`config.mk`:
```
export PLATFORM = ihp-sg13g2
export DESIGN_NAME = ps2_scan_decoder_flat
export DESIGN_NICKNAME = d
export VERILOG_FILES = /design/src/rtl/ps2_scan_decoder_pkg.sv /design/src/rtl/ps2_scan_decoder_if.sv /design/src/rtl/ps2_scan_decoder_event_reg.sv /design/src/rtl/ps2_scan_decoder.sv /design/src/flat_wrapper.sv
export SDC_FILE = /design/constraint.sdc
export NUM_CORES = 1
export LEC_CHECK = 0
export BUFFER_PORTS_ARGS = -buffer_cell sg13g2_buf_2
export CORE_AREA = 20 20 83 86
export DETAILED_ROUTE_END_ITERATION = 8
export DIE_AREA = 0 0 103 106
export HOLD_SLACK_MARGIN = 0.06
export PLACE_DENSITY = 0.8
export SLEW_MARGIN = 30
export SYNTH_ARGS = -nofsm -noshare
export SYNTH_HDL_FRONTEND = slang
export SYNTH_SLANG_ARGS = --single-unit
export TNS_END_PERCENT = 1
```
`constraint.sdc`:
```
create_clock -name i_clk -period 1.1 [get_ports i_clk]
set_clock_uncertainty 0.2 [all_clocks]
set_input_delay 0.055 -clock i_clk [delete_from_list [all_inputs] [get_ports i_clk]]
set_output_delay 0.055 -clock i_clk [all_outputs]
set_load 0.05 [all_outputs]
```
`src/rtl/ps2_scan_decoder_pkg.sv`:
```
// Shared keyboard definitions: decoder state encoding, set-2 scan-code
// constants and the key-event record passed between decoder stages.
package ps2_scan_decoder_pkg;

  localparam int DATA_W = 8;

  typedef enum logic [1:0] {
    S_IDLE = 2'd0,
    S_EXT  = 2'd1,
    S_BRK  = 2'd2
  } kbd_state_e;

  localparam logic [DATA_W-1:0] EXT_CODE    = 8'hE0;
  localparam logic [DATA_W-1:0] BRK_CODE    = 8'hF0;
  localparam logic [DATA_W-1:0] LSHIFT_CODE = 8'h12;
  localparam logic [DATA_W-1:0] RSHIFT_CODE = 8'h59;

  typedef struct packed {
    logic [DATA_W-1:0] code;
    logic              ext;
    logic              rel;
  } kbd_event_t;

endpackage

```
`src/rtl/ps2_scan_decoder_if.sv`:
```
// Byte-in / key-event-out bus of the scan decoder. The master drives
// received bytes and consumes events; the slave is the decoder itself.
interface ps2_scan_decoder_if;
  import ps2_scan_decoder_pkg::*;

  logic              i_rx_done_tick;
  logic [DATA_W-1:0] i_data;
  logic              o_valid;
  logic              i_ready;
  logic [DATA_W-1:0] o_code;
  logic              o_ext;
  logic              o_release;
  logic              o_shift;
  logic              o_overflow;
  logic              i_ovf_clr;

  modport master (
    output i_rx_done_tick, i_data, i_ready, i_ovf_clr,
    input  o_valid, o_code, o_ext, o_release, o_shift, o_overflow
  );

  modport slave (
    input  i_rx_done_tick, i_data, i_ready, i_ovf_clr,
    output o_valid, o_code, o_ext, o_release, o_shift, o_overflow
  );

endinterface

```
`src/rtl/ps2_scan_decoder_event_reg.sv`:
```
// One-entry valid/ready key-event register; an event arriving while the
// held one is still unconsumed is dropped and flagged as overflow.
module ps2_scan_decoder_event_reg
  import ps2_scan_decoder_pkg::*;
(
  input  logic       i_clk,
  input  logic       i_reset_n,
  input  logic       i_emit,
  input  kbd_event_t i_event,
  input  logic       i_ready,
  input  logic       i_ovf_clr,
  output logic       o_valid,
  output kbd_event_t o_event,
  output logic       o_overflow
);

  logic can_load;
  logic drop;

  assign can_load = !o_valid || i_ready;
  assign drop     = i_emit && !can_load;

  always_ff @(posedge i_clk) begin
    if (!i_reset_n) begin
      o_valid    <= 1'b0;
      o_event    <= '0;
      o_overflow <= 1'b0;
    end else begin
      if (i_emit && can_load) begin
        o_valid <= 1'b1;
        o_event <= i_event;
      end else if (o_valid && i_ready) begin
        o_valid <= 1'b0;
      end
      // A drop in the same cycle as a clear request must stay visible.
      if (drop)
        o_overflow <= 1'b1;
      else if (i_ovf_clr)
        o_overflow <= 1'b0;
    end
  end

endmodule

```
`src/rtl/ps2_scan_decoder.sv`:
```
// PS/2 set-2 scan decoder: folds E0/F0 prefixes into single key events
// and tracks the live left/right shift state.
module ps2_scan_decoder #(
  parameter logic [7:0] EXT_CODE    = ps2_scan_decoder_pkg::EXT_CODE,
  parameter logic [7:0] BRK_CODE    = ps2_scan_decoder_pkg::BRK_CODE,
  parameter logic [7:0] LSHIFT_CODE = ps2_scan_decoder_pkg::LSHIFT_CODE,
  parameter logic [7:0] RSHIFT_CODE = ps2_scan_decoder_pkg::RSHIFT_CODE
) (
  input logic               i_clk,
  input logic               i_reset_n,
  ps2_scan_decoder_if.slave bus
);
  import ps2_scan_decoder_pkg::*;

  kbd_state_e state, state_nx;
  logic       ext_pend, ext_pend_nx;
  logic       emit_p0;
  kbd_event_t ev_p0;
  kbd_event_t ev_p1;
  logic       lshift, rshift;

  always_ff @(posedge i_clk) begin
    if (!i_reset_n) begin
      state    <= S_IDLE;
      ext_pend <= 1'b0;
      lshift   <= 1'b0;
      rshift   <= 1'b0;
    end else begin
      state    <= state_nx;
      ext_pend <= ext_pend_nx;
      // Shift state follows every emitted event, dropped or not.
      if (emit_p0 && !ev_p0.ext) begin
        if (ev_p0.code == LSHIFT_CODE) lshift <= !ev_p0.rel;
        if (ev_p0.code == RSHIFT_CODE) rshift <= !ev_p0.rel;
      end
    end
  end

  always_comb begin
    state_nx    = state;
    ext_pend_nx = ext_pend;
    emit_p0     = 1'b0;
    ev_p0.code  = bus.i_data;
    ev_p0.ext   = 1'b0;
    ev_p0.rel   = 1'b0;
    if (bus.i_rx_done_tick) begin
      case (state)
        S_IDLE: begin
          if (bus.i_data == EXT_CODE) begin
            state_nx    = S_EXT;
            ext_pend_nx = 1'b1;
          end else if (bus.i_data == BRK_CODE) begin
            state_nx    = S_BRK;
            ext_pend_nx = 1'b0;
          end else begin
            emit_p0 = 1'b1;
          end
        end
        S_EXT: begin
          if (bus.i_data == BRK_CODE) begin
            state_nx = S_BRK;
          end else if (bus.i_data != EXT_CODE) begin
            emit_p0     = 1'b1;
            ev_p0.ext   = 1'b1;
            state_nx    = S_IDLE;
            ext_pend_nx = 1'b0;
          end
        end
        S_BRK: begin
          // E0 after F0 means a lost byte; restart as an extended make.
          if (bus.i_data == EXT_CODE) begin
            state_nx    = S_EXT;
            ext_pend_nx = 1'b1;
          end else if (bus.i_data != BRK_CODE) begin
            emit_p0     = 1'b1;
            ev_p0.ext   = ext_pend;
            ev_p0.rel   = 1'b1;
            state_nx    = S_IDLE;
            ext_pend_nx = 1'b0;
          end
        end
        default: begin
          state_nx    = S_IDLE;
          ext_pend_nx = 1'b0;
        end
      endcase
    end
  end

  // ---- stage p0 -> p1: registered event output ----
  ps2_scan_decoder_event_reg u_event_reg (
    .i_clk      (i_clk),
    .i_reset_n  (i_reset_n),
    .i_emit     (emit_p0),
    .i_event    (ev_p0),
    .i_ready    (bus.i_ready),
    .i_ovf_clr  (bus.i_ovf_clr),
    .o_valid    (bus.o_valid),
    .o_event    (ev_p1),
    .o_overflow (bus.o_overflow)
  );

  assign bus.o_code    = ev_p1.code;
  assign bus.o_ext     = ev_p1.ext;
  assign bus.o_release = ev_p1.rel;
  assign bus.o_shift   = lshift | rshift;

endmodule

```
`src/flat_wrapper.sv`:
```
// flat-port wrapper written by rule: the top's interface ports become plain ports
module ps2_scan_decoder_flat import ps2_scan_decoder_pkg::*;
#(
  parameter logic [7:0] EXT_CODE    = ps2_scan_decoder_pkg::EXT_CODE,
  parameter logic [7:0] BRK_CODE    = ps2_scan_decoder_pkg::BRK_CODE,
  parameter logic [7:0] LSHIFT_CODE = ps2_scan_decoder_pkg::LSHIFT_CODE,
  parameter logic [7:0] RSHIFT_CODE = ps2_scan_decoder_pkg::RSHIFT_CODE
)
  (i_clk, i_reset_n, bus_i_rx_done_tick, bus_i_data, bus_i_ready, bus_i_ovf_clr, bus_o_valid, bus_o_code, bus_o_ext, bus_o_release, bus_o_shift, bus_o_overflow);
  ps2_scan_decoder_if bus_i ();
  input logic i_clk;
  input logic i_reset_n;
  input wire logic [$bits(bus_i.i_rx_done_tick)-1:0] bus_i_rx_done_tick;
  input wire logic [$bits(bus_i.i_data)-1:0] bus_i_data;
  input wire logic [$bits(bus_i.i_ready)-1:0] bus_i_ready;
  input wire logic [$bits(bus_i.i_ovf_clr)-1:0] bus_i_ovf_clr;
  output wire logic [$bits(bus_i.o_valid)-1:0] bus_o_valid;
  output wire logic [$bits(bus_i.o_code)-1:0] bus_o_code;
  output wire logic [$bits(bus_i.o_ext)-1:0] bus_o_ext;
  output wire logic [$bits(bus_i.o_release)-1:0] bus_o_release;
  output wire logic [$bits(bus_i.o_shift)-1:0] bus_o_shift;
  output wire logic [$bits(bus_i.o_overflow)-1:0] bus_o_overflow;
  assign bus_i.i_rx_done_tick = bus_i_rx_done_tick;
  assign bus_i.i_data = bus_i_data;
  assign bus_i.i_ready = bus_i_ready;
  assign bus_i.i_ovf_clr = bus_i_ovf_clr;
  assign bus_o_valid = bus_i.o_valid;
  assign bus_o_code = bus_i.o_code;
  assign bus_o_ext = bus_i.o_ext;
  assign bus_o_release = bus_i.o_release;
  assign bus_o_shift = bus_i.o_shift;
  assign bus_o_overflow = bus_i.o_overflow;
  ps2_scan_decoder #(.EXT_CODE(EXT_CODE), .BRK_CODE(BRK_CODE), .LSHIFT_CODE(LSHIFT_CODE), .RSHIFT_CODE(RSHIFT_CODE)) u_core (.i_clk(i_clk), .i_reset_n(i_reset_n), .bus(bus_i));
endmodule
```
Word level (Yosys, flattened, before mapping) --
Cells that the tools add are included.
Storage, ports and cells: register bits after elaboration 17, latch bits 0, bits in writable memories 0, ROM bits 0, input bits 13, memories kept 0
Cells by class: add/subtract/negate cells 0, multiply operators 0, divide/modulo/power cells 0, order comparisons 0, equality and inequality tests 13, shift-type cells 0, muxes and demuxes 31, bitwise logic cells 1, reductions and logical operators 16
Operators with widths (count):
- $mux 1 | 18
- $mux 2 | 9
- $eq 8x8->1 const B | 2
- $ne 8x8->1 const B | 2
- $ne 3x1->1 const B | 3
- $eq 8x5->1 const B | 1
- $eq 8x7->1 const B | 1
- $pmux 1 s3 | 2
- $pmux 2 s3 | 1
- $reduce_and 5->1 | 1
- $logic_and 1x1->1 | 4
- $logic_not 1->1 | 4
- $reduce_and 2->1 | 2
- $reduce_and 4->1 | 1
- $reduce_bool 2->1 | 2
- $eq 2x1->1 const B | 1
- $eq 2x2->1 const B | 1
- $logic_not 2->1 | 1
- $ne 2x1->1 const B | 1
- $ne 2x2->1 const B | 1
- $pmux 1 s2 | 1
- $logic_or 1x1->1 | 1
- $or 1x1->1 | 1

Depth between registers and ports, before layout --
Gate-level depths: netlist (run 1).
depth after elaboration 8, mapped depth 5, depth with buffers taken out 4

Hierarchy --
From an unflattened synthesis (run 1), not the netlist that was laid out.
Second synthesis, totals: cell total of the unflattened synthesis 106, area total of the unflattened synthesis 1779.9 um^2
By module, submodules not included:
- ps2_scan_decoder_event_reg | times used 1, cells each 53, area each 1061.4 um^2, seq. area each 587.9 um^2
- ps2_scan_decoder | times used 1, cells each 53, area each 718.5 um^2, seq. area each 244.9 um^2

Worst setup path before layout (run 1) --
Ideal clock, no wire load.
kind register to register, from register u_core.u_event_reg.o_valid, to register u_core.u_event_reg.o_event[1] in the netlist's numbering, setup time 122 ps, arrival 767 ps, data required time 778 ps, slack 11 ps, cell stages (with the launch flop) 6, path buffers 1, clock period less this slack 1089 ps, cells stage by stage dfrbpq_1 nand2b_1 inv_1 nor3_2 buf_8 mux2_1
Between the ends: cells in the longest elaborated chain, start to end 3
RTL lines:
- from (decl) | RTL line ps2_scan_decoder_event_reg.sv:12 | output logic o_valid,
- from (signal assigned) | RTL line ps2_scan_decoder_event_reg.sv:25 | o_valid <= 1'b0;
- from (signal assigned) | RTL line ps2_scan_decoder_event_reg.sv:30 | o_valid <= 1'b1;
- from (signal assigned) | RTL line ps2_scan_decoder_event_reg.sv:33 | o_valid <= 1'b0;
- $logic_not 1->1 | RTL line ps2_scan_decoder_event_reg.sv:20 | assign can_load = !o_valid || i_ready;
- $logic_or 1x1->1 | RTL line ps2_scan_decoder_event_reg.sv:20
- $logic_and 1x1->1 | RTL line ps2_scan_decoder_event_reg.sv:29 | if (i_emit && can_load) begin
- to (signal assigned) | RTL line ps2_scan_decoder_event_reg.sv:31 | o_event <= i_event;
- to (decl) | RTL line ps2_scan_decoder_event_reg.sv:13 | output kbd_event_t o_event,
Every way passes these cells. A chain may end at the register's enable or synchronous reset.

Final worst setup path (run 1) --
from register u_core.state[1], to register u_core.lshift
Between the ends: cells in the longest elaborated chain, start to end 6, elaborated cells between the ends (all ways) 12, those cells by class 2 x eq/ne; 5 x mux; 5 x reduce/logical
RTL lines:
- from (decl) | RTL line ps2_scan_decoder.sv:15 | kbd_state_e state, state_nx;
- from (signal assigned) | RTL line ps2_scan_decoder.sv:29 | state <= state_nx;
- $eq 2x2->1 or $eq 2x1->1 (tied branches) | RTL line ps2_scan_decoder.sv:47 | case (state)
- $pmux 1 s2 | RTL line ps2_scan_decoder.sv:47
- $mux 2 | RTL line ps2_scan_decoder.sv:46 | if (bus.i_rx_done_tick) begin
- $logic_not 1->1 | RTL line ps2_scan_decoder.sv:32 | if (emit_p0 && !ev_p0.ext) begin
- $logic_and 1x1->1 | RTL line ps2_scan_decoder.sv:32
- $reduce_and 2->1 (no line)
- to (signal assigned) | RTL line ps2_scan_decoder.sv:33 | if (ev_p0.code == LSHIFT_CODE) lshift <= !ev_p0.rel;
- to (decl) | RTL line ps2_scan_decoder.sv:20 | logic lshift, rshift;
Several ways; a longest one is shown, not always the timed one.

==> run_results.csv, run 1 <==
group,metric,value,unit
global_routing,grt_overflow,0,
routing,vias_per_cell,5.37,
synthesis,synth_area,1770,um^2
synthesis,synth.area.top_cells,"dfrbpq_1, mux2_1, and2_1",
flow_run,drv_cap,0,
synthesis,yosysMostFrequentCell,"dfrbpq_1",
synthesis,yosys.area.top_type,"dfrbpq_1",
floorplanning,die_h,106,um
synthesis,synth_commonest_cells,"dfrbpq_1, and2_1, mux2_1",
clock_tree,cts_tree,"done",
pwr,power.leakage,93.9,nW
critical_path,end_kind,"register",
worst_hold_path,min-delay-path-class,"in -> reg",
routing,drtAntennaViolNets,0,
critical_path,r2r_cells,6,
worst_hold_path,holdPathEnd,"u_core.state[0]",
synthesis,yosys_warnings,1,
critical_path,crit_required,0.99,ns
cells_and_area,antenna_cells,0,
place,dp_hpwl,2.99,mm
clock_tree,root_buffer,"buf_2",
global_routing,grt_pass1_vias,974,
worst_hold_path,min_from,"bus_i_rx_done_tick",
sta,slew_viol_final,0,
global_routing,grt.total_usage,5.11,%
floorplanning,start_util,46.9,%
critical_path,reg2reg_slack,0.01,ns
sta,rsz0062_at_grt,"true",
synthesis,yosys.area.top_type_share,47.1,%
routing,wl_per_cell,22.0,um
worst_hold_path,hold_depth,3,
synthesis,syn_inst,104,
global_routing,antenna_found_initial,0,
critical_path,path_common_cell,"buf_2",
global_routing,grt_max_degree,9,
global_routing,grt_pass1_wl,5.98,mm
critical_path,critical_path_class,"reg -> reg",
clock_tree,clock_latency,0.19,ns
critical_path,path_cells,"buf_2 -> nand2_2 -> nand4_1 -> buf_2 -> nor4_2 -> nor3_2",
floorplanning,die_x,103,um
synthesis,ys_ff_latch,17,
synthesis,synthDistinctLibCells,27,
synthesis,syn_avg_cell_area,17.0,um^2
clock_tree,clk_pin_slew_worst_paths,0.06,ns
clock_tree,numCtsBuffers,5,
sta,period_minus_slack,1.09,ns
place,pre_cts_slack,-0.0360,ns
cells_and_area,fin_cells,179,
cells_and_area,fin_area,2510,um^2
floorplanning,n_tap_cell,0,
outcome,status,"finished with violations",
critical_path,r2r_start,"u_core.state[1]",
sta,fmax,0.921,GHz
clock_tree,cts_buffer_depth,2,
clock_tree,numClockSinks,17,
routing,drt_first_pass_iters,4,
cells_and_area,nFillCells,194,
sta,finalSetupTns,0,ns
sta,fin_crit_sh,98.7,%
routing,wl_metal4,220,um
floorplanning,core_area,3770,um^2
routing,num_vias,962,
sta,finalWorstSetupSlack,0.0146,ns
critical_path,r2r_end,"u_core.lshift",
routing,top_layer_used,"Metal4",
sta,drv_fanout,0,
outcome,violations,"negative hold slack",
routing,wl_metal3,1.51,mm
floorplanning,num_rows,16,
critical_path,cp_max_fo,6,
cells_and_area,layout-drive-gt1-share,29.1,%
synthesis,synthFlopType,"dfrbpq_1",
sta,hold_viol,7,
cells_and_area,fin_nets,191,
place,gp_congestion,0.487,
routing,drtIter0Drc,81,
clock_tree,htree_levels,2,
sta,hold_ws,-0.0869,ns
critical_path,crit_path_top_delay_cell,"dfrbpq_1",
sta,max_slew_margin,92.9,%
routing,wl_metal2,2.20,mm
place,dpl-instance-area,2220,um^2
critical_path,arrival,0.97,ns
sta,setup-violations-final,0,
critical_path,crit_start,"u_core.state[1]",
routing,drc_errors,0,
critical_path,cp_slowest_stage_delay,0.20,ns
pwr,irDropWorstVdd,0.00376,V
routing,wl,3.93,mm
sta,max_slew.worst_pin.slew,0.178,ns
place,place_inst,159,
cells_and_area,final_util,66.5,%
floorplanning,dieArea,10900,um^2
synthesis,ys_seq_area_share,47.1,%
pwr,p_per_area,518,nW/um^2
cells_and_area,syn_to_final_growth,41.9,%
critical_path,cp-start-kind,"register",
floorplanning,ios,26,
place,portBuffers,25,
final cells by class:
type	count	area, um^2	area share (%)
tie	17	123	4.91
clock inverter	3	16.3	0.650
sequential	17	835	33.2
inverter	5	27.2	1.08
multi-input combinational	78	911	36.3
clock buffer	5	45.4	1.81
timing repair buffer	54	553	22.0
worst max-delay path, delay by kind of cell (launching register included):
kind / cells / cell delay [ns]
simple gates: 4 / 0.36
flops: 1 / 0.20
buf+inv: 2 / 0.22
flip-flops by register name, summed over array words and instances (netlist names):
register                       count
u_core.rshift                      1
u_core.ext_pend                    1
u_core.u_event_reg.o_event        10
u_core.u_event_reg.o_overflow      1
u_core.lshift                      1
u_core.u_event_reg.o_valid         1
u_core.state                       2
report_power, final:
group | switching (mW) | internal [mW]
Sequential | 0.00690 | 0.857
Clock | 0.149 | 0.0986
Combinational | 0.100 | 0.0901
layout by cell type, fill, tap and decap left out, types with 2 or more instances in the layout:
cell | netlist | routed
nand2_1 | 5 | 2
buf_2 | 0 | 36
nand2b_1 | 5 | 5
nand2_2 | 0 | 3
o21ai_1 | 3 | 3
nor2b_2 | 0 | 2
mux2_1 | 10 | 10
and2_1 | 16 | 16
and3_1 | 3 | 3
dfrbpq_1 | 17 | 16
nand4_1 | 4 | 4
tiehi | 1 | 17
nand3b_1 | 2 | 2
nor2_1 | 4 | 4
nor4_2 | 0 | 2
buf_1 | 2 | 12
nor3_2 | 2 | 3
dlygate4sd3_1 | 0 | 9
nor3_1 | 4 | 3
a21oi_1 | 5 | 5
or3_2 | 2 | 2
inv_1 | 5 | 8
per-stage QoR:
| stage | total power, mW | hold slack [ns] |
|---|---|---|
| final | 1.30 | -0.0869 |
| after global routing | 1.35 | -0.0965 |
| after CTS | 1.30 | -0.120 |
| after detailed placement | 1.04 | 0.0691 |
| after global placement | 1.04 | 0.0652 |
| after floorplan | 0.982 | -0.0337 |
cell families after synthesis:
family | synth area share (%)
and+or+nand+nor | 32.8
DFF | 47.1
muxes | 10.3
AOI/OAI and AO/OA | 4.92
buffers and inverters | 3.69
xor gates and xnor gates | 0.821
other | 0.410
per-layer routing:
| layer | track usage (%) | vias to the layer above |
|---|---|---|
| Metal5 | 0 | - |
| Metal1 | - | 507 |
| Metal4 | 0.460 | 0 |
| Metal2 | 14.0 | 423 |
| Metal3 | 7.08 | 32 |
repair_timing:
action / 4_1_cts / 5_1_grt
resized for setup: 0 / 11
pin swaps: 2 / 3
setup buffers: 0 / 2
hold endpoints to repair: 17 / 9
hold buffers: 8 / 2
endpoints found under the setup margin: 1 / 11
how the worst max path moves through the flow:
stage	end	slack (ns)
floorplan	u_core.u_event_reg.o_event[1]	0.01
global route	u_core.lshift	-0.02
detailed placement	u_core.lshift	-0.04
global placement	u_core.lshift	-0.01
finish	u_core.lshift	0.01
CTS	u_core.u_event_reg.o_event[1]	0.005
No activity file was read; power rests on OpenSTA's default activity.
==> inputs of run 2 (changes only) <==
==> constraint.sdc (replaced) <==
create_clock -name i_clk -period 1.1 [get_ports i_clk]
set_clock_uncertainty 0.2 [all_clocks]
set_input_delay 0 -clock i_clk [delete_from_list [all_inputs] [get_ports i_clk]]
set_output_delay 0 -clock i_clk [all_outputs]
set_load 0.05 [all_outputs]
==> run 2 against run 1 <==
Compared with the run above:
- sequential share of layout area grew 0.93 points
- sequential power barely moved
- register-to-register slack worse by 0.03 ns
- the flow finishes with violations (negative hold slack, negative setup slack)
- clock-buffer cell count unchanged
- largest cell class unchanged
- combinational power is 4% lower
- clock power is essentially flat
==> run_results.csv, run 2 (same netlist as run 1, synthesis figures left out) <==
group,metric,value,unit
clock_tree,numClockSinks,17,
clock_tree,root_buffer,"buf_2",
clock_tree,numCtsBuffers,5,
floorplanning,ios,26,
floorplanning,die_h,106,um
critical_path,crit_start,"u_core.state[0]",
critical_path,path_cells,"nor2b_2 -> nand4_1 -> buf_1 -> nor4_2 -> nor3_1",
pwr,p_total,1.29,mW
worst_hold_path,min_from,"bus_i_data[4]",
sta,hold_ws,-0.191,ns
cells_and_area,syn_to_final_growth,38.7,%
cells_and_area,fin_area,2450,um^2
routing,drt_first_pass_iters,4,
clock_tree,htree_levels,2,
sta,setup-violations-final,1,
critical_path,critical_path_class,"reg -> reg",
critical_path,cp_max_fo,4,
critical_path,arrival,1.01,ns
place,dpl-instance-area,2170,um^2
sta,hold_viol,11,
global_routing,grt.total_usage,5.12,%
worst_hold_path,min-delay-path-class,"in -> reg",
global_routing,antenna_found_initial,0,
clock_tree,cts_tree,"done",
critical_path,cp_slowest_stage_delay,0.20,ns
cells_and_area,reg_top3,"u_core.u_event_reg.o_event: 10 flops, u_core.state: 2 flops",
routing,drtIter0Drc,60,
pwr,power.leakage,96.4,nW
sta,slew_viol_final,0,
global_routing,grt_max_degree,9,
clock_tree,clk_pin_slew_worst_paths,0.06,ns
floorplanning,dieArea,10900,um^2
outcome,violations,"negative hold slack, negative setup slack",
floorplanning,core_area,3770,um^2
sta,drv_fanout,0,
pwr,p_per_area,527,nW/um^2
floorplanning,num_rows,16,
cells_and_area,final_cell_mix,"buf_2, tiehi, and2_1",
sta,fmax,0.895,GHz
routing,wl_per_cell,22.5,um
place,dp_hpwl,2.81,mm
cells_and_area,final_common_cell,"buf_2",
sta,fin_crit_sh,102,%
critical_path,cp-start-kind,"register",
critical_path,end_kind,"register",
global_routing,grt_pass1_wl,5.88,mm
routing,drc_errors,0,
routing,drtAntennaViolNets,0,
outcome,status,"finished with violations",
cells_and_area,largest-register,"u_core.u_event_reg.o_event",
flow_run,drv_cap,0,
cells_and_area,largest_reg_flops,10,
routing,num_vias,964,
sta,finalWorstSetupSlack,-0.0173,ns
sta,max_slew.worst_pin.slew,0.172,ns
place,gp_congestion,0.490,
place,portBuffers,25,
routing,vias_per_cell,5.54,
clock_tree,cts_buffer_depth,2,
sta,rsz0062_at_grt,"true",
clock_tree,clock_latency,0.20,ns
sta,max_slew_margin,93.1,%
global_routing,grt_overflow,0,
floorplanning,start_util,46.9,%
cells_and_area,fin_nets,186,
routing,wl,3.91,mm
pwr,irDropWorstVdd,0.00516,V
floorplanning,n_tap_cell,0,
cells_and_area,antenna_cells,0,
critical_path,crit_path_top_delay_cell,"dfrbpq_2",
floorplanning,die_x,103,um
critical_path,r2r_start,"u_core.state[0]",
cells_and_area,layout-drive-gt1-share,27.0,%
critical_path,crit_required,0.99,ns
global_routing,grt_pass1_vias,971,
sta,period_minus_slack,1.12,ns
-- run 2: final timing paths --
| kind | cells after the start | slack [ns] | endpoint |
|---|---|---|---|
| max | 5 | -0.02 | u_core.rshift |
| min | 3 | -0.19 | u_core.state[1] |
| max reg2reg | 5 | -0.02 | u_core.rshift |
| min reg2reg | 2 | 0.10 | u_core.u_event_reg.o_event[0] |
-- run 2: critical path: cells and delay by family (launching register included) --
family	cells	cell delay (ns)
and+or+nand+nor	4	0.49
DFF	1	0.20
buffers and inverters	1	0.12
-- run 2: cell type report --
cell class | instances | area [um^2]
Clock buffer | 5 | 45.4
Inverter | 5 | 29.0
Sequential cell | 17 | 838
Clock inverter | 3 | 16.3
Timing Repair Buffer | 49 | 510
Tie cell | 17 | 123
Fill cell | 198 | 1320
Multi-Input combinational cell | 78 | 891
-- run 2: per-stage QoR --
step	instances	utilization [%]	TNS, ns	hold slack, ns	worst slack (ns)
after floorplan	120	-	0	-0.0887	0.0114
after global placement	155	57.5	0	0.00409	0.0499
after detailed placement	155	57.5	0	0.00697	0.00722
after CTS	172	63.0	0	-0.185	0.00227
after global routing	174	65.0	-0.0777	-0.205	-0.0344
final	174	65.0	-0.0173	-0.191	-0.0173
-- run 2: timing repair --
| action | 4_1_cts | 5_1_grt |
|---|---|---|
| hold buffers | 9 | 2 |
| endpoints found under the setup margin | 0 | 12 |
| gates resized for setup | 0 | 12 |
| setup buffers | 0 | 1 |
| endpoints found under the hold margin | 17 | 17 |
-- run 2: where the power goes --
group	internal, mW	total [mW]	switching [mW]
clock	0.0984	0.246	0.148
sequential	0.857	0.865	0.00710
combinational	0.0844	0.183	0.0983
total	1.04	1.29	0.253
-- run 2: metal layers --
layer	GRT usage, %	vias up	wire [um]
Metal3	7.57	48	1530
Metal5	0	-	0
Metal4	0.460	0	262
Metal1	-	495	-
Metal2	13.4	421	2110
==> inputs of run 3 (changes only) <==
--- a/config.mk
+++ b/config.mk
@@ -10,7 +10,7 @@
 export DETAILED_ROUTE_END_ITERATION = 8
 export DIE_AREA = 0 0 103 106
 export HOLD_SLACK_MARGIN = 0.06
-export PLACE_DENSITY = 0.8
+export PLACE_DENSITY = 0.78
 export SLEW_MARGIN = 30
 export SYNTH_ARGS = -nofsm -noshare
 export SYNTH_HDL_FRONTEND = slang
==> constraint.sdc (replaced) <==
create_clock -name i_clk -period 1.2 [get_ports i_clk]
set_clock_uncertainty 0.2 [all_clocks]
set_input_delay 0 -clock i_clk [delete_from_list [all_inputs] [get_ports i_clk]]
set_output_delay 0 -clock i_clk [all_outputs]
set_load 0.05 [all_outputs]
==> run 3 against run 2 <==
Compared with the run above:
- the run now ends clean
- non-clock buffer count rose by 6
- flip-flop and latch count stayed put
- worst setup slack better by 0.046 ns
- final cell count is 3.4% higher
- first-iteration DRC count is 88% higher
==> run_results.csv, run 3 (same netlist as run 1, synthesis figures left out) <==
group,metric,value,unit
critical_path,cp_slowest_stage_delay,0.34,ns
flow_run,drv_cap,0,
place,place_inst,152,
cells_and_area,fin_cells,180,
global_routing,grt_max_degree,9,
cells_and_area,reg_top3,"u_core.u_event_reg.o_event: 10 flops, u_core.state: 2 flops",
worst_hold_path,hold_depth,5,
cells_and_area,multi_input_area,867,um^2
clock_tree,numClockSinks,17,
global_routing,grt_pass1_wl,5.81,mm
floorplanning,core_area,3770,um^2
pwr,power.leakage,93.3,nW
sta,drv_fanout,0,
sta,fin_crit_sh,97.6,%
critical_path,cp-start-kind,"input port",
global_routing,grt.total_usage,5.03,%
cells_and_area,final_cell_mix,"buf_2, dlygate4sd3_1, dfrbpq_1, tiehi, and2_1",
critical_path,end_kind,"register",
pwr,p_per_area,468,nW/um^2
routing,num_vias,951,
routing,vias_per_cell,5.28,
floorplanning,n_tap_cell,0,
clock_tree,cts_setup_buffers,0,
clock_tree,cts_tree,"done",
sta,rsz0062_at_grt,"true",
worst_hold_path,min-delay-path-class,"in -> reg",
critical_path,r2r_start,"u_core.state[1]",
critical_path,reg2reg_slack,0.07,ns
cells_and_area,largest-register,"u_core.u_event_reg.o_event",
cells_and_area,antenna_cells,0,
clock_tree,clk_pin_slew_worst_paths,0.06,ns
clock_tree,htree_levels,2,
cells_and_area,fin_area,2540,um^2
routing,drtIter0Drc,113,
floorplanning,start_util,46.9,%
place,portBuffers,25,
cells_and_area,largest_reg_flops,10,
global_routing,grt_overflow,0,
clock_tree,clock_latency,0.19,ns
routing,drtAntennaViolNets,0,
sta,hold_ws,0.0509,ns
cells_and_area,fin_nets,192,
sta,fmax,0.853,GHz
sta,max_slew.worst_pin.slew,0.176,ns
critical_path,arrival,1.05,ns
clock_tree,numCtsBuffers,5,
critical_path,r2r_end,"u_core.u_event_reg.o_event[3]",
critical_path,crit_path_top_delay_cell,"dlygate4sd3_1",
global_routing,grt_pass1_vias,977,
global_routing,antenna_found_initial,0,
routing,wl,3.80,mm
worst_hold_path,min_from,"bus_i_data[5]",
worst_hold_path,holdPathEnd,"u_core.lshift",
sta,max_slew_margin,93.0,%
floorplanning,ios,26,
cells_and_area,seq_area,833,um^2
floorplanning,die_x,103,um
critical_path,crit_start,"bus_i_rx_done_tick",
outcome,status,"finished, final reports clean",
critical_path,path_cells,"dlygate4sd3_1 -> buf_2 -> nor2b_2 -> nand4_1 -> nor4_1 -> nor3_1",
floorplanning,die_h,106,um
sta,hold_viol,0,
sta,finalWorstSetupSlack,0.0283,ns
clock_tree,cts_buffer_depth,2,
critical_path,critical_path_class,"in -> reg",
cells_and_area,layout-drive-gt1-share,21.1,%
floorplanning,dieArea,10900,um^2
floorplanning,num_rows,16,
place,dp_hpwl,2.66,mm
critical_path,crit_required,1.08,ns
place,dpl-instance-area,2150,um^2
place,pre_cts_slack,0.0517,ns
cells_and_area,syn_to_final_growth,43.5,%
clock_tree,root_buffer,"buf_2",
sta,period_minus_slack,1.17,ns
sta,setup-violations-final,0,
routing,drt_first_pass_iters,4,
pwr,irDropWorstVdd,0.00372,V
routing,drc_errors,0,
critical_path,r2r_cells,5,
place,gp_congestion,0.484,
cells_and_area,nFillCells,190,
routing,wl_per_cell,21.1,um
sta,slew_viol_final,0,
cells_and_area,final_util,67.3,%
critical_path,cp_max_fo,8,
cells_and_area,final_common_cell,"buf_2",
## run 3: what timing repair did
action / 4_1_cts / 5_1_grt
hold endpoints to repair: 16 / 6
resized for setup: 0 / 3
hold buffers: 16 / 4
setup endpoints to repair: 0 / 12
## run 3: stage by stage
| stage | total power [mW] | TNS [ns] |
|---|---|---|
| after detailed placement | 0.944 | 0 |
| after floorplan | 0.900 | 0 |
| final | 1.19 | 0 |
| after CTS | 1.19 | 0 |
| after global placement | 0.941 | 0 |
| after global routing | 1.23 | -0.0466 |
## run 3: cell type report
class                           instances  area share, %
Clock buffer                            5           1.79
Clock inverter                          3          0.643
Inverter                                5           1.07
Multi-Input combinational cell         78           34.2
Sequential cell                        17           32.8
Tie cell                               17           4.86
Timing Repair Buffer                   55           24.7
## run 3: report_power, final
group,internal [mW],total (mW),switching (mW)
clock network,0.0902,0.219,0.129
logic,0.0873,0.176,0.0889
registers,0.786,0.792,0.00599
total,0.963,1.19,0.224
## run 3: layer usage
metal	up-vias	part of all wire (%)	wire (um)	GRT usage, %
Metal5	-	0	0	0
Metal4	0	5.2	197	0
Metal3	24	40	1510	7.04
Metal2	422	55	2090	14.2
Metal1	505	-	-	-
## run 3: how the worst max path moves through the flow
stage                                    endpoint  slack, ns  cells after the start
floorplan           u_core.u_event_reg.o_event[1]       0.11                      5
global placement    u_core.u_event_reg.o_event[4]       0.11                      5
detailed placement                u_core.state[1]       0.05                      6
CTS                                 u_core.lshift       0.02                      6
global route        u_core.u_event_reg.o_event[3]      -0.01                      5
finish                              u_core.lshift       0.03                      6
## run 3: critical path, delay by kind of cell
family	cells	cell delay, ns
buffers and inverters	2	0.45
AND/OR/NAND/NOR	4	0.60
